$ cat src/rtl/instr_fetch_ctrl_pkg.sv
// rtl/instr_fetch_ctrl_pkg.sv - shared types and constants for the instruction fetch controller
package instr_fetch_ctrl_pkg;

  localparam int ADDR_W  = 8;
  localparam int DATA_W  = 32;
  localparam int PC_STEP = 4;

  typedef enum logic [1:0] {
    IDLE  = 2'd0,
    FETCH = 2'd1,
    DRAIN = 2'd2
  } fetch_state_t;

  typedef struct packed {
    logic [ADDR_W-1:0] pc;
    logic [DATA_W-1:0] instr;
  } fetch_entry_t;

endpackage

$ cat src/rtl/instr_fetch_ctrl_if.sv
// rtl/instr_fetch_ctrl_if.sv - control, memory and decode-side signals of the fetch controller
interface instr_fetch_ctrl_if;
  import instr_fetch_ctrl_pkg::*;

  logic              start;
  logic              stop;
  logic              redir_valid;
  logic [ADDR_W-1:0] redir_pc;
  logic [ADDR_W-1:0] imem_addr;
  logic [DATA_W-1:0] imem_rd;
  logic              out_valid;
  logic              out_ready;
  logic [DATA_W-1:0] out_instr;
  logic [ADDR_W-1:0] out_pc;
  logic              busy;

  modport master (
    output start, stop, redir_valid, redir_pc, imem_rd, out_ready,
    input  imem_addr, out_valid, out_instr, out_pc, busy
  );

  modport slave (
    input  start, stop, redir_valid, redir_pc, imem_rd, out_ready,
    output imem_addr, out_valid, out_instr, out_pc, busy
  );

endinterface

$ cat src/rtl/instr_fetch_ctrl_fifo.sv
// rtl/instr_fetch_ctrl_fifo.sv - small fetch buffer with flush and registered head entry
module instr_fetch_ctrl_fifo
  import instr_fetch_ctrl_pkg::*;
#(
  parameter  int DEPTH = 2,
  localparam int PTR_W = $clog2(DEPTH),
  localparam int CNT_W = PTR_W + 1
) (
  input  logic             clk,
  input  logic             reset_n,
  input  logic             push,
  input  logic             pop,
  input  logic             flush,
  input  fetch_entry_t     wr_entry,
  output logic [CNT_W-1:0] count,
  output logic             head_valid,
  output fetch_entry_t     head
);

  fetch_entry_t     mem [DEPTH];
  logic [PTR_W-1:0] rd_ptr;
  logic [PTR_W-1:0] wr_ptr;
  logic [CNT_W-1:0] count_next;

  // occupancy after this cycle's push/pop
  always_comb begin
    count_next = count + CNT_W'(push) - CNT_W'(pop);
  end

  // storage array; no reset needed since the head register masks stale slots
  always_ff @(posedge clk) begin
    if (push && !flush) begin
      mem[wr_ptr] <= wr_entry;
    end
  end

  // pointers, count and the registered head (next entry, or bypassed write when it becomes head)
  always_ff @(posedge clk or negedge reset_n) begin
    if (!reset_n) begin
      rd_ptr     <= '0;
      wr_ptr     <= '0;
      count      <= '0;
      head_valid <= 1'b0;
      head       <= '0;
    end else if (flush) begin
      rd_ptr     <= '0;
      wr_ptr     <= '0;
      count      <= '0;
      head_valid <= 1'b0;
    end else begin
      if (push) begin
        wr_ptr <= wr_ptr + 1'b1;
      end
      if (pop) begin
        rd_ptr <= rd_ptr + 1'b1;
      end
      count      <= count_next;
      head_valid <= (count_next != '0);
      if (push && ((count == '0) || (pop && count == CNT_W'(1)))) begin
        head <= wr_entry;
      end else if (pop && count >= CNT_W'(2)) begin
        head <= mem[rd_ptr + 1'b1];
      end
    end
  end

endmodule

$ cat src/rtl/instr_fetch_ctrl.sv
// rtl/instr_fetch_ctrl.sv - PC sequencing, start/stop FSM and redirect handling for instruction fetch
module instr_fetch_ctrl
  import instr_fetch_ctrl_pkg::*;
#(
  parameter int                DEPTH    = 2,
  parameter logic [ADDR_W-1:0] RESET_PC = '0
) (
  input  logic               clk,
  input  logic               reset_n,
  instr_fetch_ctrl_if.slave  bus
);

  localparam int CNT_W = $clog2(DEPTH) + 1;

  fetch_state_t      state;
  logic              busy_q;
  logic [ADDR_W-1:0] pc;
  logic [CNT_W-1:0]  count;
  logic              head_valid;
  fetch_entry_t      head;
  fetch_entry_t      wr_entry;
  logic              push;
  logic              pop;

  // a full buffer may still take a new word when the head leaves in the same cycle
  always_comb begin
    pop      = head_valid & bus.out_ready;
    push     = (state == FETCH) & ~bus.redir_valid & ((count < CNT_W'(DEPTH)) | pop);
    wr_entry = '{pc: pc, instr: bus.imem_rd};
  end

  // FSM with registered busy; pc follows redirect first, then sequential fetch
  always_ff @(posedge clk or negedge reset_n) begin
    if (!reset_n) begin
      state  <= IDLE;
      busy_q <= 1'b0;
      pc     <= RESET_PC;
    end else begin
      if (bus.redir_valid) begin
        pc <= bus.redir_pc & ~ADDR_W'(3);
      end else if (push) begin
        pc <= pc + ADDR_W'(PC_STEP);
      end
      unique case (state)
        IDLE: begin
          if (bus.start) begin
            state  <= FETCH;
            busy_q <= 1'b1;
          end
        end
        FETCH: begin
          if (bus.stop) begin
            state <= DRAIN;
          end
        end
        DRAIN: begin
          if (count == '0) begin
            state  <= IDLE;
            busy_q <= 1'b0;
          end
        end
        default: begin
          state  <= IDLE;
          busy_q <= 1'b0;
        end
      endcase
    end
  end

  instr_fetch_ctrl_fifo #(.DEPTH(DEPTH)) u_fifo (
    .clk        (clk),
    .reset_n    (reset_n),
    .push       (push),
    .pop        (pop),
    .flush      (bus.redir_valid),
    .wr_entry   (wr_entry),
    .count      (count),
    .head_valid (head_valid),
    .head       (head)
  );

  assign bus.imem_addr = pc;
  assign bus.out_valid = head_valid;
  assign bus.out_instr = head.instr;
  assign bus.out_pc    = head.pc;
  assign bus.busy      = busy_q;

endmodule

$ cat src/flat_wrapper.sv
// flat-port wrapper written by rule: the top's interface ports become plain ports
module instr_fetch_ctrl_flat import instr_fetch_ctrl_pkg::*;
#(
  parameter int                DEPTH    = 2,
  parameter logic [ADDR_W-1:0] RESET_PC = '0
)
  (clk, reset_n, bus_start, bus_stop, bus_redir_valid, bus_redir_pc, bus_imem_rd, bus_out_ready, bus_imem_addr, bus_out_valid, bus_out_instr, bus_out_pc, bus_busy);
  instr_fetch_ctrl_if bus_i ();
  input  logic clk;
  input  logic reset_n;
  input wire logic [$bits(bus_i.start)-1:0] bus_start;
  input wire logic [$bits(bus_i.stop)-1:0] bus_stop;
  input wire logic [$bits(bus_i.redir_valid)-1:0] bus_redir_valid;
  input wire logic [$bits(bus_i.redir_pc)-1:0] bus_redir_pc;
  input wire logic [$bits(bus_i.imem_rd)-1:0] bus_imem_rd;
  input wire logic [$bits(bus_i.out_ready)-1:0] bus_out_ready;
  output wire logic [$bits(bus_i.imem_addr)-1:0] bus_imem_addr;
  output wire logic [$bits(bus_i.out_valid)-1:0] bus_out_valid;
  output wire logic [$bits(bus_i.out_instr)-1:0] bus_out_instr;
  output wire logic [$bits(bus_i.out_pc)-1:0] bus_out_pc;
  output wire logic [$bits(bus_i.busy)-1:0] bus_busy;
  assign bus_i.start = bus_start;
  assign bus_i.stop = bus_stop;
  assign bus_i.redir_valid = bus_redir_valid;
  assign bus_i.redir_pc = bus_redir_pc;
  assign bus_i.imem_rd = bus_imem_rd;
  assign bus_i.out_ready = bus_out_ready;
  assign bus_imem_addr = bus_i.imem_addr;
  assign bus_out_valid = bus_i.out_valid;
  assign bus_out_instr = bus_i.out_instr;
  assign bus_out_pc = bus_i.out_pc;
  assign bus_busy = bus_i.busy;
  instr_fetch_ctrl #(.DEPTH(DEPTH), .RESET_PC(RESET_PC)) u_core (.clk(clk), .reset_n(reset_n), .bus(bus_i));
endmodule
$ cat config.mk
export PLATFORM = ihp-sg13g2
export DESIGN_NAME = instr_fetch_ctrl_flat
export DESIGN_NICKNAME = d
export VERILOG_FILES = /design/src/rtl/instr_fetch_ctrl_pkg.sv /design/src/rtl/instr_fetch_ctrl_if.sv /design/src/rtl/instr_fetch_ctrl_fifo.sv /design/src/rtl/instr_fetch_ctrl.sv /design/src/flat_wrapper.sv
export SDC_FILE = /design/constraint.sdc
export NUM_CORES = 1
export LEC_CHECK = 0
export ABC_AREA = 1
export BUFFER_PORTS_ARGS = -buffer_cell sg13g2_buf_2
export CAP_MARGIN = 5
export CORE_MARGIN = 30
export CORE_UTILIZATION = 55
export DETAILED_ROUTE_END_ITERATION = 12
export HOLD_SLACK_MARGIN = 0.1
export MAX_ROUTING_LAYER = Metal4
export PLACE_DENSITY_LB_ADDON = 0.1
export RECOVER_POWER = 50
export REMOVE_ABC_BUFFERS = 1
export SETUP_SLACK_MARGIN = 0.3
export SLEW_MARGIN = 10
export SYNTH_ARGS = -nofsm -noshare
export SYNTH_HDL_FRONTEND = slang
export SYNTH_SLANG_ARGS = --single-unit
$ cat constraint.sdc
create_clock -name clk -period 3.15 [get_ports clk]
set_input_delay 0.1575 -clock clk [delete_from_list [all_inputs] [get_ports clk]]
set_output_delay 0.1575 -clock clk [all_outputs]
set_load 0.02 [all_outputs]
; ---- Word-level counts from Yosys, hierarchy flattened
; Memories as Yosys holds them, arrays and structs flattened.
; Index checks and enable logic that the tools add are counted.
[word_totals]
inputBits = 46
mem_bits_rw = 80
elab_cells = 63
out_inout_bits = 50
mem_count = 1
regBits = 56
[memory_table]
columns = memory, depth, width, rd, rd_ports_with_merged_regs, write_ports, line_no
row1 = u_core.u_fifo.mem, 2, 40, 1, 0, 1, instr_fetch_ctrl_fifo.sv:20  ; fetch_entry_t mem [DEPTH];
[op_classes]
addsub = 5
reduce_logical = 15
eq_ne = 6
muxes = 19
n_lt_le_gt_ge = 2
n_bitwise = 6
[ops]
columns = cell, count
row1 = 40-bit 2-to-1 mux, 2
row2 = 8-bit 2-to-1 mux, 2
row3 = 1-bit 2-to-1 mux, 9
row4 = 8-bit by 3-bit adder with 8-bit output (second input constant), 1
row5 = 2-bit 2-to-1 mux, 4
row6 = 2-bit nonzero test, 4
row7 = 2-bit one-hot mux with 3 select lines, 1
row8 = 3-bit AND reduction, 2
row9 = 2-bit by 1-bit equality test with 1-bit output (second input constant), 2
row10 = 1-bit logical AND, 4
row11 = 2-bit zero test, 2
row12 = 2-bit != test (second input constant), 2
row13 = 1-bit AND, 3
row14 = 1-bit one-hot mux with 3 select lines, 1
row15 = 1-bit adder (second input constant), 2
row16 = 2-bit by 1-bit adder with 2-bit output, 1
row17 = 2-bit equality test (second input constant), 1
row18 = 2-bit greater-or-equal comparator (second input constant), 1
row19 = 2-bit less-than comparator (second input constant), 1
row20 = 2-bit by 1-bit != test with 1-bit output (second input constant), 1
row21 = 1-bit inverter, 2
row22 = 2-bit AND reduction, 1
row23 = 2-bit by 1-bit subtractor with 2-bit output, 1
row24 = 1-bit zero test, 1
row25 = 2 further kinds, 2

; ---- Longest topological paths before layout
; Gate-level depths: netlist of run 1.
[logic_depth]
word_depth = 7
ltp_mapped = 10
mapped_depth_nobuf = 10

; ---- Cells and area by module
; Synthesis of run 1 repeated with hierarchy kept, for this count alone.
[unflattened]
cells_unflattened = 755
area_unflattened_um2 = 11909.7
[by_module_without_submodules]
columns = mod, n_inst, cells_each, area_per_inst_um2, seq_area_each_um2
row1 = instr_fetch_ctrl_fifo, 1, 686, 10948.1, 6123.6
row2 = instr_fetch_ctrl, 1, 69, 961.6, 440.9

; ---- Least setup slack after synthesis of run 1
; OpenSTA, ideal clock, no wires.
[synth_timing]
kind = reg-to-reg
from = register u_core.u_fifo.head_valid
to = memory u_core.u_fifo.mem[0][10] in the netlist's numbering
n_path_buf = 4
synth_period_minus_slack_ns = 1.055
arrival_time_ns = 0.928
setup_ns = 0.127
path_slack_ns = 2.095
required_time_ns = 3.023
stages_incl_launch_ff = 11
path_cell_list = dfrbpq_1 -> nand2_2 -> nand2_1 -> nand3_1 -> buf_4 -> inv_4 -> nand2_1 -> buf_4 -> buf_8 -> buf_4 -> o21ai_1
[synth_via]
elab_chain_len = 6
[synth_rtl]
columns = element, line_no
row1 = from (decl), instr_fetch_ctrl_fifo.sv:16  ; output logic head_valid,
row2 = from (signal assigned), instr_fetch_ctrl_fifo.sv:58  ; head_valid <= (count_next != '0);
row3 = 1-bit AND, instr_fetch_ctrl.sv:27  ; pop = head_valid & bus.out_ready;
row4 = 1-bit OR, instr_fetch_ctrl.sv:28  ; push = (state == FETCH) & ~bus.redir_valid & ((count < CNT_W'(DEPTH)) | pop);
row5 = 1-bit AND, instr_fetch_ctrl.sv:28
row6 = 1-bit logical AND, instr_fetch_ctrl_fifo.sv:32  ; if (push && !flush) begin
row7 = 1-bit 2-to-1 mux, instr_fetch_ctrl_fifo.sv:32
row8 = 1-bit 2-to-1 mux (implied by the code), instr_fetch_ctrl_fifo.sv:33  ; mem[wr_ptr] <= wr_entry;
row9 = to (decl), instr_fetch_ctrl_fifo.sv:20
; Every way passes these cells.

; ---- Worst setup path after layout of run 1
[layout_timing]
from = register u_core.state[0]
to = memory u_core.u_fifo.mem[1][8] in the netlist's numbering
[layout_via]
elab_chain_len = 6
[layout_rtl]
columns = element, line_no
row1 = from (decl), instr_fetch_ctrl.sv:15  ; fetch_state_t state;
row2 = from (signal assigned), instr_fetch_ctrl.sv:35  ; state <= IDLE;
row3 = from (signal assigned), instr_fetch_ctrl.sv:47  ; state <= FETCH;
row4 = from (signal assigned), instr_fetch_ctrl.sv:53  ; state <= DRAIN;
row5 = 2-bit by 1-bit equality test with 1-bit output, instr_fetch_ctrl.sv:28
row6 = 1-bit AND (2 in a row), instr_fetch_ctrl.sv:28
row7 = 1-bit logical AND, instr_fetch_ctrl_fifo.sv:32
row8 = 1-bit 2-to-1 mux, instr_fetch_ctrl_fifo.sv:32
row9 = 1-bit 2-to-1 mux (implied by the code), instr_fetch_ctrl_fifo.sv:33
; Every way passes these cells.

==> flow_summary_export.csv, run 1 <==
group,metric,value,unit
timing,setup_tns,0,ns
placed_design,numPortBuffers,89,
final_layout,num_antenna_cells,0,
timing,timing.fmax,475,MHz
timing,hold_violations,0,
worst_setup_path,reg2reg_depth,10,
worst_setup_path,reg2reg_slack,1.04,ns
clock_tree,clock-sinks,128,
global_routing,globalRoutemetal2Util,18.1,%
clock_tree,cts_tree,"done",
timing,setup_viol,0,
timing,fin_crit,2.11,ns
pwr,pwr-share-comb,21.3,%
route,first_pass_iters,4,
clock_tree,cts_max_level,5,
pwr,peakVddDrop,8.83,mV
route,drc,0,
placed_design,gp_congestion,0.648,
min_path,holdPathStages,2,
floorplanning,start_util,55.5,%
global_routing,grt-ovfl-total,0,
floorplanning,die_x,200,um
global_routing,metal4_usage,0,%
timing,rsz0062_at_grt,"no",
floorplanning,tapCellCount,0,
route,initialDrtViolationCount,200,
placed_design,dp_hpwl,16000,um
pwr,power_frac_seq,48.7,%
global_routing,antenna_found_initial,0,
route,viasPerCell,5.26,
timing,slew_headroom,88.1,%
logic_synthesis,ys_warn_count,1,
floorplanning,dieArea,40100,um^2
logic_synthesis,ys_dominant_reg_cell,"dfrbpq_1",
floorplanning,die_h,200,um
pwr,power_density,489,nW/um^2
min_path,min-delay-start,"u_core.u_fifo.mem[0][4]",
clock_tree,clockRootBuffer,"buf_8",
route,antenna_left,0,
clock_tree,postCtsSetupBuffers,0,
clock_tree,ctsHoldBuffers,44,
final_layout,nets,999,
final_layout,area_growth,31.9,%
global_routing,grt_use_metal3,11.7,%
worst_setup_path,cp-end-kind,"flop",
flow_run,maxCapViolCount,0,
worst_setup_path,startpoint,"u_core.state[0]",
logic_synthesis,ys_seq_area_share,57.9,%
logic_synthesis,synthDistinctLibCells,23,
clock_tree,post_cts_resized,0,
timing,min_period_over_period,66.9,%
final_layout,final_cell_mix,"nand2_1 (179), dfrbpq_1 (128), o21ai_1 (120), buf_1 (107), nand2b_1 (78)",
worst_setup_path,r2r_end,"u_core.u_fifo.mem[1][8]",
logic_synthesis,syn_area,10800,um^2
worst_setup_path,r2r_start,"u_core.state[0]",
pwr,swShare,23.6,%
timing,worst_slack,1.04,ns
global_routing,grt_max_degree,17,
outcome,violations,"max-fanout violations",
timing,fin_skew,0.00363,ns
worst_setup_path,crit_type,"flop to flop",
pwr,p_leak,0.432,uW
timing,drv_slew,0,
final_layout,final_common_cell,"nand2_1",
timing,worstMarginPinSlew,0.299,ns
route,vias,5002,
global_routing,grt_pass1_vias,5375,
clock_tree,cts_buffers,49,
worst_setup_path,critPathRequiredTime,3.37,ns
outcome,outcome,"complete, but fails checks",
pwr,p_switching,1650,uW
logic_synthesis,avgSynthCellArea,16.1,um^2
pwr,clkPwrFrac,30.0,%
clock_tree,clk_latency,0.36,ns
global_routing,track_usage,10.1,%
min_path,hold_end,"u_core.u_fifo.mem[0][4]",
floorplanning,core_area,19500,um^2
floorplanning,io_pins,96,
final_layout,drive_gt1_share,9.99,%
clock_tree,clkTransAtPathRegs,0.02,ns
logic_synthesis,synthCells,675,
placed_design,pre_cts_slack,1.23,ns
worst_setup_path,crit_path_start_kind,"flop",
pwr,p_int,5330,uW
worst_setup_path,arrival,2.33,ns
floorplanning,core.rowCount,37,
logic_synthesis,synth_seq_cells,128,
route,drt_wl_total,21500,um
route,wl_per_cell,22.6,um
global_routing,grt-busiest-layer,"Metal2",
global_routing,grt_pass1_wl,34200,um
timing,drv_fanout,1,
clock_tree,clockBufferDepth,3,
min_path,hold_class,"flop to flop",
worst_setup_path,cp_max_fo,8,
[power groups by stage]
stage	logic, uW	clock network, uW	registers [uW]
after floorplan	844	0	3540
after global placement	1450	0	3390
after detailed placement	1500	0	3420
after CTS	1560	2110	3410
after global routing	1680	2180	3450
final	1490	2090	3400
[cells in the mapped netlist (2+ instances only)]
cell      count  area, um^2
nand2_1     176        1280
buf_4        17         247
nand2_2       3        32.7
nor2_2        3        32.7
buf_1        18         131
dfrbpq_1    128        6270
buf_2         8        72.6
nand3_1      50         454
nor2_1        4        29.0
inv_1        51         278
nand2b_1     78         708
o21ai_1     120        1090
a22oi_1       3        32.5
xnor2_1       2        29.0
a21oi_1       6        54.4
[flip-flops by register name, indices dropped and copies added, names as in the netlist]
register and flops:
u_core.u_fifo.head_valid 1, u_core.bus.busy 1, u_core.u_fifo.mem 76, u_core.u_fifo.head 38, u_core.bus.imem_addr 6, u_core.u_fifo.rd_ptr 1
u_core.u_fifo.wr_ptr 1, u_core.state 2, u_core.u_fifo.count 2
[worst max path at each step]
| stage | to | slack [ns] | depth (start not counted) |
|---|---|---|---|
| 3_5_place_dp | u_core.u_fifo.head[13] | 1.23 | 9 |
| 2_1_floorplan | u_core.u_fifo.mem[0][0] | 1.04 | 6 |
| 5_1_grt | u_core.u_fifo.mem[1][8] | 0.80 | 10 |
| 6_report | u_core.u_fifo.mem[1][8] | 1.04 | 10 |
| 4_1_cts | u_core.u_fifo.head[2] | 1.22 | 9 |
| 3_3_place_gp | u_core.u_fifo.head[13] | 1.29 | 10 |
[layer usage]
layer   routed length [um]  vias to the layer above
Metal1                   -                     2740
Metal2               12000                     2212
Metal3                9290                       50
Metal4                 211                        0
Metal5                   0                        -
[final cells by class]
class	count	area, um^2
Timing Repair Buffer	193	1880
Fill cell	899	5250
Sequential cell	128	6270
Tie cell	80	581
Multi-Input combinational cell	448	3770
Inverter	53	290
Clock buffer	49	1500
[logic make-up after synthesis]
kind of cell    synth area share (%)
other cells                    0.134
simple gates                    23.6
flops                           57.9
compound gates                  11.0
buf+inv                         7.10
xor+xnor                       0.268
[critical path, cell delays in order, from the launching register on]
cell,delay (ns)
dfrbpq_1,0.19
inv_1,0.06
nor2_1,0.16
nand3_1,0.32
inv_1,0.20
nand2_1,0.24
buf_1,0.18
buf_1,0.17
buf_1,0.16
buf_1,0.17
o21ai_1,0.12
[stage by stage]
stage / hold WS [ns] / total power [uW] / instance area, um^2 / cells / util [%]
2_1_floorplan: 0.236 / 4380 / 10900 / 709 / -
3_5_place_dp: 0.280 / 4920 / 12200 / 858 / 62.3
6_report: 0.285 / 6980 / 14300 / 951 / 73.1
4_1_cts: 0.287 / 7070 / 14400 / 951 / 73.7
5_1_grt: 0.298 / 7310 / 14300 / 951 / 73.1
3_3_place_gp: 0.275 / 4850 / 12200 / 858 / 62.3
Note: power is estimated with default switching activity, not from simulation.
==> run 2, diff against run 1 <==
--- a/config.mk
+++ b/config.mk
@@ -5,7 +5,7 @@
 export SDC_FILE = /design/constraint.sdc
 export NUM_CORES = 1
 export LEC_CHECK = 0
-export ABC_AREA = 1
+export ABC_AREA = 0
 export BUFFER_PORTS_ARGS = -buffer_cell sg13g2_buf_2
 export CAP_MARGIN = 5
 export CORE_MARGIN = 30
==> constraint.sdc (replaced) <==
create_clock -name clk -period 2.2 [get_ports clk]
set_input_delay 0.11 -clock clk [delete_from_list [all_inputs] [get_ports clk]]
set_output_delay 0.11 -clock clk [all_outputs]
set_load 0.02 [all_outputs]
==> run 2 against run 1 <==
Against the previous run:
- the flow still finishes with violations (max-fanout violations)
- sequential share of layout area is 0.38 points lower
- cell area is 0.86% higher
- sequential cell count stayed put
- highest routed layer unchanged
- worst hold slack better by 0.030 ns
- sequential power is 51% higher
==> flow_summary_export.csv, run 2 <==
group,metric,value,unit
timing,fin_skew,0.00481,ns
logic_synthesis,yosys-top-cells-area,"dfrbpq_1 (56%), mux2_1 (31%), buf_16 (2.8%)",
timing,hold_violations,0,
route,wl_per_cell,28.7,um
logic_synthesis,ys_dominant_reg_cell,"dfrbpq_1",
route,drt_wl_total,20200,um
logic_synthesis,syn_area,11200,um^2
timing,setup_viol,0,
final_layout,final_common_cell,"mux2_1",
logic_synthesis,synth_seq_cells,128,
clock_tree,clk_latency,0.36,ns
timing,rsz0062_at_grt,"no",
route,viasPerCell,5.57,
worst_setup_path,critPathRequiredTime,2.44,ns
pwr,power_density,741,nW/um^2
clock_tree,cts_tree,"done",
global_routing,grt_max_degree,17,
route,drt-metal2-wl,11100,um
placed_design,dp.cells,606,
worst_setup_path,cp_max_fo,8,
worst_setup_path,reg2reg_slack,0.62,ns
global_routing,track_usage,9.15,%
route,vias,3921,
clock_tree,clock-sinks,128,
clock_tree,clockRootBuffer,"buf_8",
placed_design,place_area,12200,um^2
floorplanning,io_pins,96,
clock_tree,cts_buffers,49,
placed_design,numPortBuffers,89,
floorplanning,die_x,203,um
floorplanning,dieArea,41100,um^2
logic_synthesis,synth.most_common_cell,"mux2_1",
global_routing,grt_pass1_vias,4379,
flow_run,maxCapViolCount,0,
final_layout,nFillCells,818,
floorplanning,start_util,56.3,%
clock_tree,clkTransAtPathRegs,0.02,ns
outcome,outcome,"complete, but fails checks",
route,antenna_left,0,
placed_design,gp_congestion,0.660,
floorplanning,core_area,19900,um^2
clock_tree,ctsHoldBuffers,49,
final_layout,num_antenna_cells,0,
final_layout,final_cell_mix,"mux2_1 (191), dfrbpq_1 (128), buf_1 (79), tiehi (76), buf_2 (51)",
final_layout,fin_cells,704,
route,initialDrtViolationCount,114,
logic_synthesis,synthCells,435,
timing,min_period_over_period,71.9,%
timing,worstMarginPinSlew,0.478,ns
clock_tree,clockBufferDepth,3,
final_layout,drive_gt1_share,15.1,%
route,first_pass_iters,4,
timing,setup_tns,0,ns
pwr,p_leak,0.473,uW
placed_design,dp_hpwl,14600,um
floorplanning,die_h,203,um
route,highest_layer,"Metal4",
logic_synthesis,synthDistinctLibCells,32,
final_layout,regMostFlops,"u_core.u_fifo.mem",
final_layout,post-route-util,72.5,%
route,metal3WireLength,8930,um
global_routing,grt-ovfl-total,0,
pwr,peakVddDrop,6.90,mV
min_path,hold_class,"flop to flop",
logic_synthesis,ys_warn_count,1,
logic_synthesis,synth_largest_area_cell,"dfrbpq_1",
final_layout,area_growth,28.8,%
final_layout,design_area,14400,um^2
final_layout,largest_reg_flops,76,
clock_tree,post_cts_resized,0,
route,drc,0,
logic_synthesis,synth_commonest_cells,"mux2_1 (191), dfrbpq_1 (128), buf_1 (12)",
floorplanning,core.rowCount,37,
worst_setup_path,cp-end-kind,"flop",
timing,drv_fanout,1,
floorplanning,tapCellCount,0,
route,metal4WireLength,188,um
final_layout,nets,752,
worst_setup_path,crit_path_start_kind,"flop",
logic_synthesis,yosysTopAreaCellShare,56.0,%
global_routing,grt_pass1_wl,31100,um
logic_synthesis,avgSynthCellArea,25.7,um^2
timing,slew_headroom,81.0,%
timing,drv_slew,0,
outcome,violations,"max-fanout violations",
clock_tree,cts_max_level,5,
global_routing,antenna_found_initial,0,
logic_synthesis,ys_seq_area_share,56.0,%
clock_tree,postCtsSetupBuffers,0,
worst_setup_path,arrival,1.82,ns
worst_setup_path,crit_type,"flop to flop",
timing,timing.fmax,632,MHz
timing,fin_crit,1.58,ns
==> run 2: changes by cell type after synthesis, moves of 6 or more <==
cell,delta
mux2_1,+191
inv_1,-49
buf_16,+7
nand3_1,-44
nor3_1,+7
nand2_1,-166
buf_4,-9
nand2b_1,-73
buf_1,-6
o21ai_1,-115
==> run 2: path summary, 6_finish.rpt <==
kind | from | end | depth (start not counted)
min in group asynchronous | reset_n | u_core.u_fifo.wr_ptr | 2
worst max-delay path | u_core.state[0] | u_core.u_fifo.head[22] | 6
worst min register to register | u_core.u_fifo.mem[1][0] | u_core.u_fifo.mem[1][0] | 1
worst max register to register | u_core.state[0] | u_core.u_fifo.head[22] | 6
max in group asynchronous | reset_n | u_core.u_fifo.head[17] | 4
worst min-delay path | u_core.u_fifo.mem[1][0] | u_core.u_fifo.mem[1][0] | 1
==> run 2: stage by stage <==
step / total power (uW) / hold WS (ns) / setup slack, ns
after global placement: 7670 / 0.279 / 0.635
after global routing: 11200 / 0.293 / 0.441
after CTS: 10900 / 0.298 / 0.622
final: 10700 / 0.315 / 0.618
after floorplan: 7030 / 0.166 / 0.0234
after detailed placement: 7750 / 0.280 / 0.614
==> run 2: critical path: stages (launching register included) <==
cell	delay, ns
dfrbpq_1	0.25
nand2b_1	0.16
nor2_1	0.11
nand3_1	0.42
buf_4	0.22
buf_1	0.14
mux2_1	0.16
==> run 2: cells by family after synthesis <==
kind of cell	synth area share, %
buffers and inverters	6.39
AOI/OAI and AO/OA	1.15
and+or+nand+nor	4.44
DFF	56.0
other	0.130
muxes	31.0
xor gates and xnor gates	0.908
==> run 2: routing by layer <==
| metal | up-vias | global-route usage (%) |
|---|---|---|
| Metal1 | 2109 | - |
| Metal2 | 1771 | 16.5 |
| Metal4 | 0 | 0 |
| Metal3 | 41 | 10.6 |
| Metal5 | - | - |
==> run 2: layout make-up <==
class	instances	area [um^2]	area share [%]
Clock buffer	49	1500	10.4
Inverter	3	21.8	0.151
Multi-Input combinational cell	264	4180	29.0
Sequential cell	128	6270	43.5
Tie cell	80	581	4.03
Timing Repair Buffer	180	1850	12.8
==> run 2: power breakdown <==
group	total [uW]	internal (uW)	switching [uW]
registers	5150	4720	426
logic	2560	1490	1070
clock network	2980	2150	833
total	10700	8360	2330
==> run 3, diff against run 2 <==
--- a/config.mk
+++ b/config.mk
@@ -9,7 +9,7 @@
 export BUFFER_PORTS_ARGS = -buffer_cell sg13g2_buf_2
 export CAP_MARGIN = 5
 export CORE_MARGIN = 30
-export CORE_UTILIZATION = 55
+export CORE_UTILIZATION = 52
 export DETAILED_ROUTE_END_ITERATION = 12
 export HOLD_SLACK_MARGIN = 0.1
 export MAX_ROUTING_LAYER = Metal4
==> constraint.sdc (replaced) <==
create_clock -name clk -period 1.4 [get_ports clk]
set_input_delay 0.07 -clock clk [delete_from_list [all_inputs] [get_ports clk]]
set_output_delay 0.07 -clock clk [all_outputs]
set_load 0.02 [all_outputs]
==> run 3 against run 2 <==
Against the previous run:
- the run still ends with max-fanout violations unresolved
- non-clock buffer count rose by 21
- die area up 4.0%
- highest routed layer unchanged
- power up 61%
- sequential cell count did not move
- critical path depth unchanged
- critical endpoint is now u_core.u_fifo.mem[1][8]
- first-iteration DRC count up 46%
- via count is 2.2% higher
- routed wire length grew 1.9%
- core utilization fell by 1.6 points
- maximum frequency is 36% higher
- largest cell class unchanged
==> flow_summary_export.csv, run 3 (same netlist as run 2, synthesis figures left out) <==
group,metric,value,unit
outcome,outcome,"complete, but fails checks",
outcome,violations,"max-fanout violations",
floorplanning,tapCellCount,0,
timing,min_period_over_period,83.3,%
flow_run,maxCapViolCount,0,
final_layout,final_cell_mix,"mux2_1 (191), dfrbpq_1 (126), buf_1 (83), tiehi (76), buf_2 (52)",
pwr,power_density,1150,nW/um^2
worst_setup_path,crit_path_start_kind,"flop",
global_routing,antenna_found_initial,0,
floorplanning,io_pins,96,
timing,hold_violations,0,
final_layout,drive_gt1_share,18.3,%
clock_tree,cts_buffers,49,
worst_setup_path,cp-end-kind,"flop",
worst_setup_path,path_cells,"and2_1 -> nor2_2 -> nand3b_1 -> buf_1 -> buf_4 -> mux2_1",
timing,timing.fmax,858,MHz
route,wl_per_cell,28.4,um
worst_setup_path,startpoint,"u_core.u_fifo.head_valid",
route,antenna_left,0,
placed_design,pre_cts_slack,0.127,ns
global_routing,grt_pass1_wl,31500,um
clock_tree,cts_max_level,5,
worst_setup_path,arrival,1.41,ns
floorplanning,die_x,207,um
clock_tree,clk_latency,0.37,ns
placed_design,dp_hpwl,14600,um
timing,slew_headroom,90.0,%
route,viasPerCell,5.53,
min_path,hold_class,"primary input to flop",
route,vias,4009,
pwr,p_leak,0.520,uW
clock_tree,clock-sinks,128,
route,drc,0,
placed_design,gp_congestion,0.645,
worst_setup_path,r2r_start,"u_core.u_fifo.head_valid",
final_layout,area_growth,33.2,%
route,first_pass_iters,4,
final_layout,fin_cells,725,
floorplanning,start_util,53.2,%
final_layout,nets,773,
clock_tree,clockRootBuffer,"buf_8",
pwr,peakVddDrop,8.70,mV
floorplanning,core.rowCount,38,
floorplanning,dieArea,42700,um^2
worst_setup_path,r2r_end,"u_core.u_fifo.mem[1][8]",
placed_design,dp.cells,614,
min_path,min-delay-start,"bus_out_ready",
floorplanning,die_h,207,um
final_layout,final_common_cell,"mux2_1",
global_routing,grt-ovfl-total,0,
worst_setup_path,cp_max_fo,8,
min_path,hold_end,"u_core.u_fifo.rd_ptr",
clock_tree,cts_tree,"done",
min_path,holdPathStages,5,
timing,setup_viol,0,
route,drt_wl_total,20600,um
timing,rsz0062_at_grt,"yes",
pwr,p_total,17200,uW
worst_setup_path,crit_slowest_cell,"buf_1",
worst_setup_path,critPathRequiredTime,1.64,ns
final_layout,num_antenna_cells,0,
worst_setup_path,crit_type,"flop to flop",
final_layout,nFillCells,906,
clock_tree,clkTransAtPathRegs,0.02,ns
timing,worst_slack,0.234,ns
global_routing,track_usage,9.00,%
timing,drv_slew,0,
floorplanning,core_area,21000,um^2
timing,worstMarginPinSlew,0.250,ns
global_routing,grt_max_degree,17,
timing,fin_skew,0.00610,ns
route,initialDrtViolationCount,167,
timing,holdWs,0.130,ns
final_layout,largest_reg_flops,76,
worst_setup_path,reg2reg_depth,6,
global_routing,grt_pass1_vias,4593,
placed_design,numPortBuffers,89,
timing,drv_fanout,1,
timing,setup_tns,0,ns
worst_setup_path,reg2reg_slack,0.23,ns
worst_setup_path,slowest_delay,0.21,ns
timing,fin_crit,1.17,ns
clock_tree,clockBufferDepth,3,
final_layout,regMostFlops,"u_core.u_fifo.mem",
-- run 3: cell count changes in the layout (fill, tap and decap cells not counted), sizes merged --
cell and change:
buf +28, dlygate4sd3 -7
-- run 3: how the worst max path moves through the flow --
stage	slack [ns]	endpoint	cells after the start
after global routing	0.13	u_core.u_fifo.mem[1][8]	6
after detailed placement	0.13	u_core.u_fifo.head[26]	6
after floorplan	-0.78	u_core.u_fifo.mem[0][0]	4
after CTS	0.31	u_core.u_fifo.head[16]	7
after global placement	0.18	u_core.u_fifo.mem[0][28]	5
final	0.23	u_core.u_fifo.mem[1][8]	6
-- run 3: per-layer routing --
layer   wire, um  GRT usage [%]  up-vias  share of wire [%]
Metal1         -              -     2154                  -
Metal3      9270           10.7       25                 45
Metal5         0              -        -                  0
Metal4        81              0        0               0.39
Metal2     11200           15.8     1830                 55
-- run 3: area by class of cell --
cell class	count	area, um^2	area share (%)
Clock buffer	49	1500	10.1
Timing Repair Buffer	201	2340	15.7
Multi-Input combinational cell	264	4190	28.1
Sequential cell	128	6270	42.1
Tie cell	80	581	3.89
Inverter	3	21.8	0.146
-- run 3: metrics by stage --
step / instance area, um^2 / util [%]
after global placement: 12300 / 58.7
after floorplan: 11100 / -
after detailed placement: 12400 / 58.8
after CTS: 14800 / 70.3
after global routing: 14900 / 70.9
final: 14900 / 70.9
-- run 3: worst max-delay path, delay by kind of cell, from the launching register on --
kind,cells,cell delay (ns)
AND/OR/NAND/NOR,3,0.25
flip-flops,1,0.18
multiplexers,1,0.18
buffers and inverters,2,0.42
-- run 3: timing repair --
action                     CTS  global route
pin swaps                    4             3
setup buffers                9            11
setup endpoints to repair   89           101
resized for setup           30            18
hold buffers                42             0
hold endpoints to repair   117             0
-- run 3: power by group --
part / internal (uW) / switching, uW
sequential: 7420 / 632
combinational: 2630 / 1760
clock: 3380 / 1340
total: 13400 / 3730
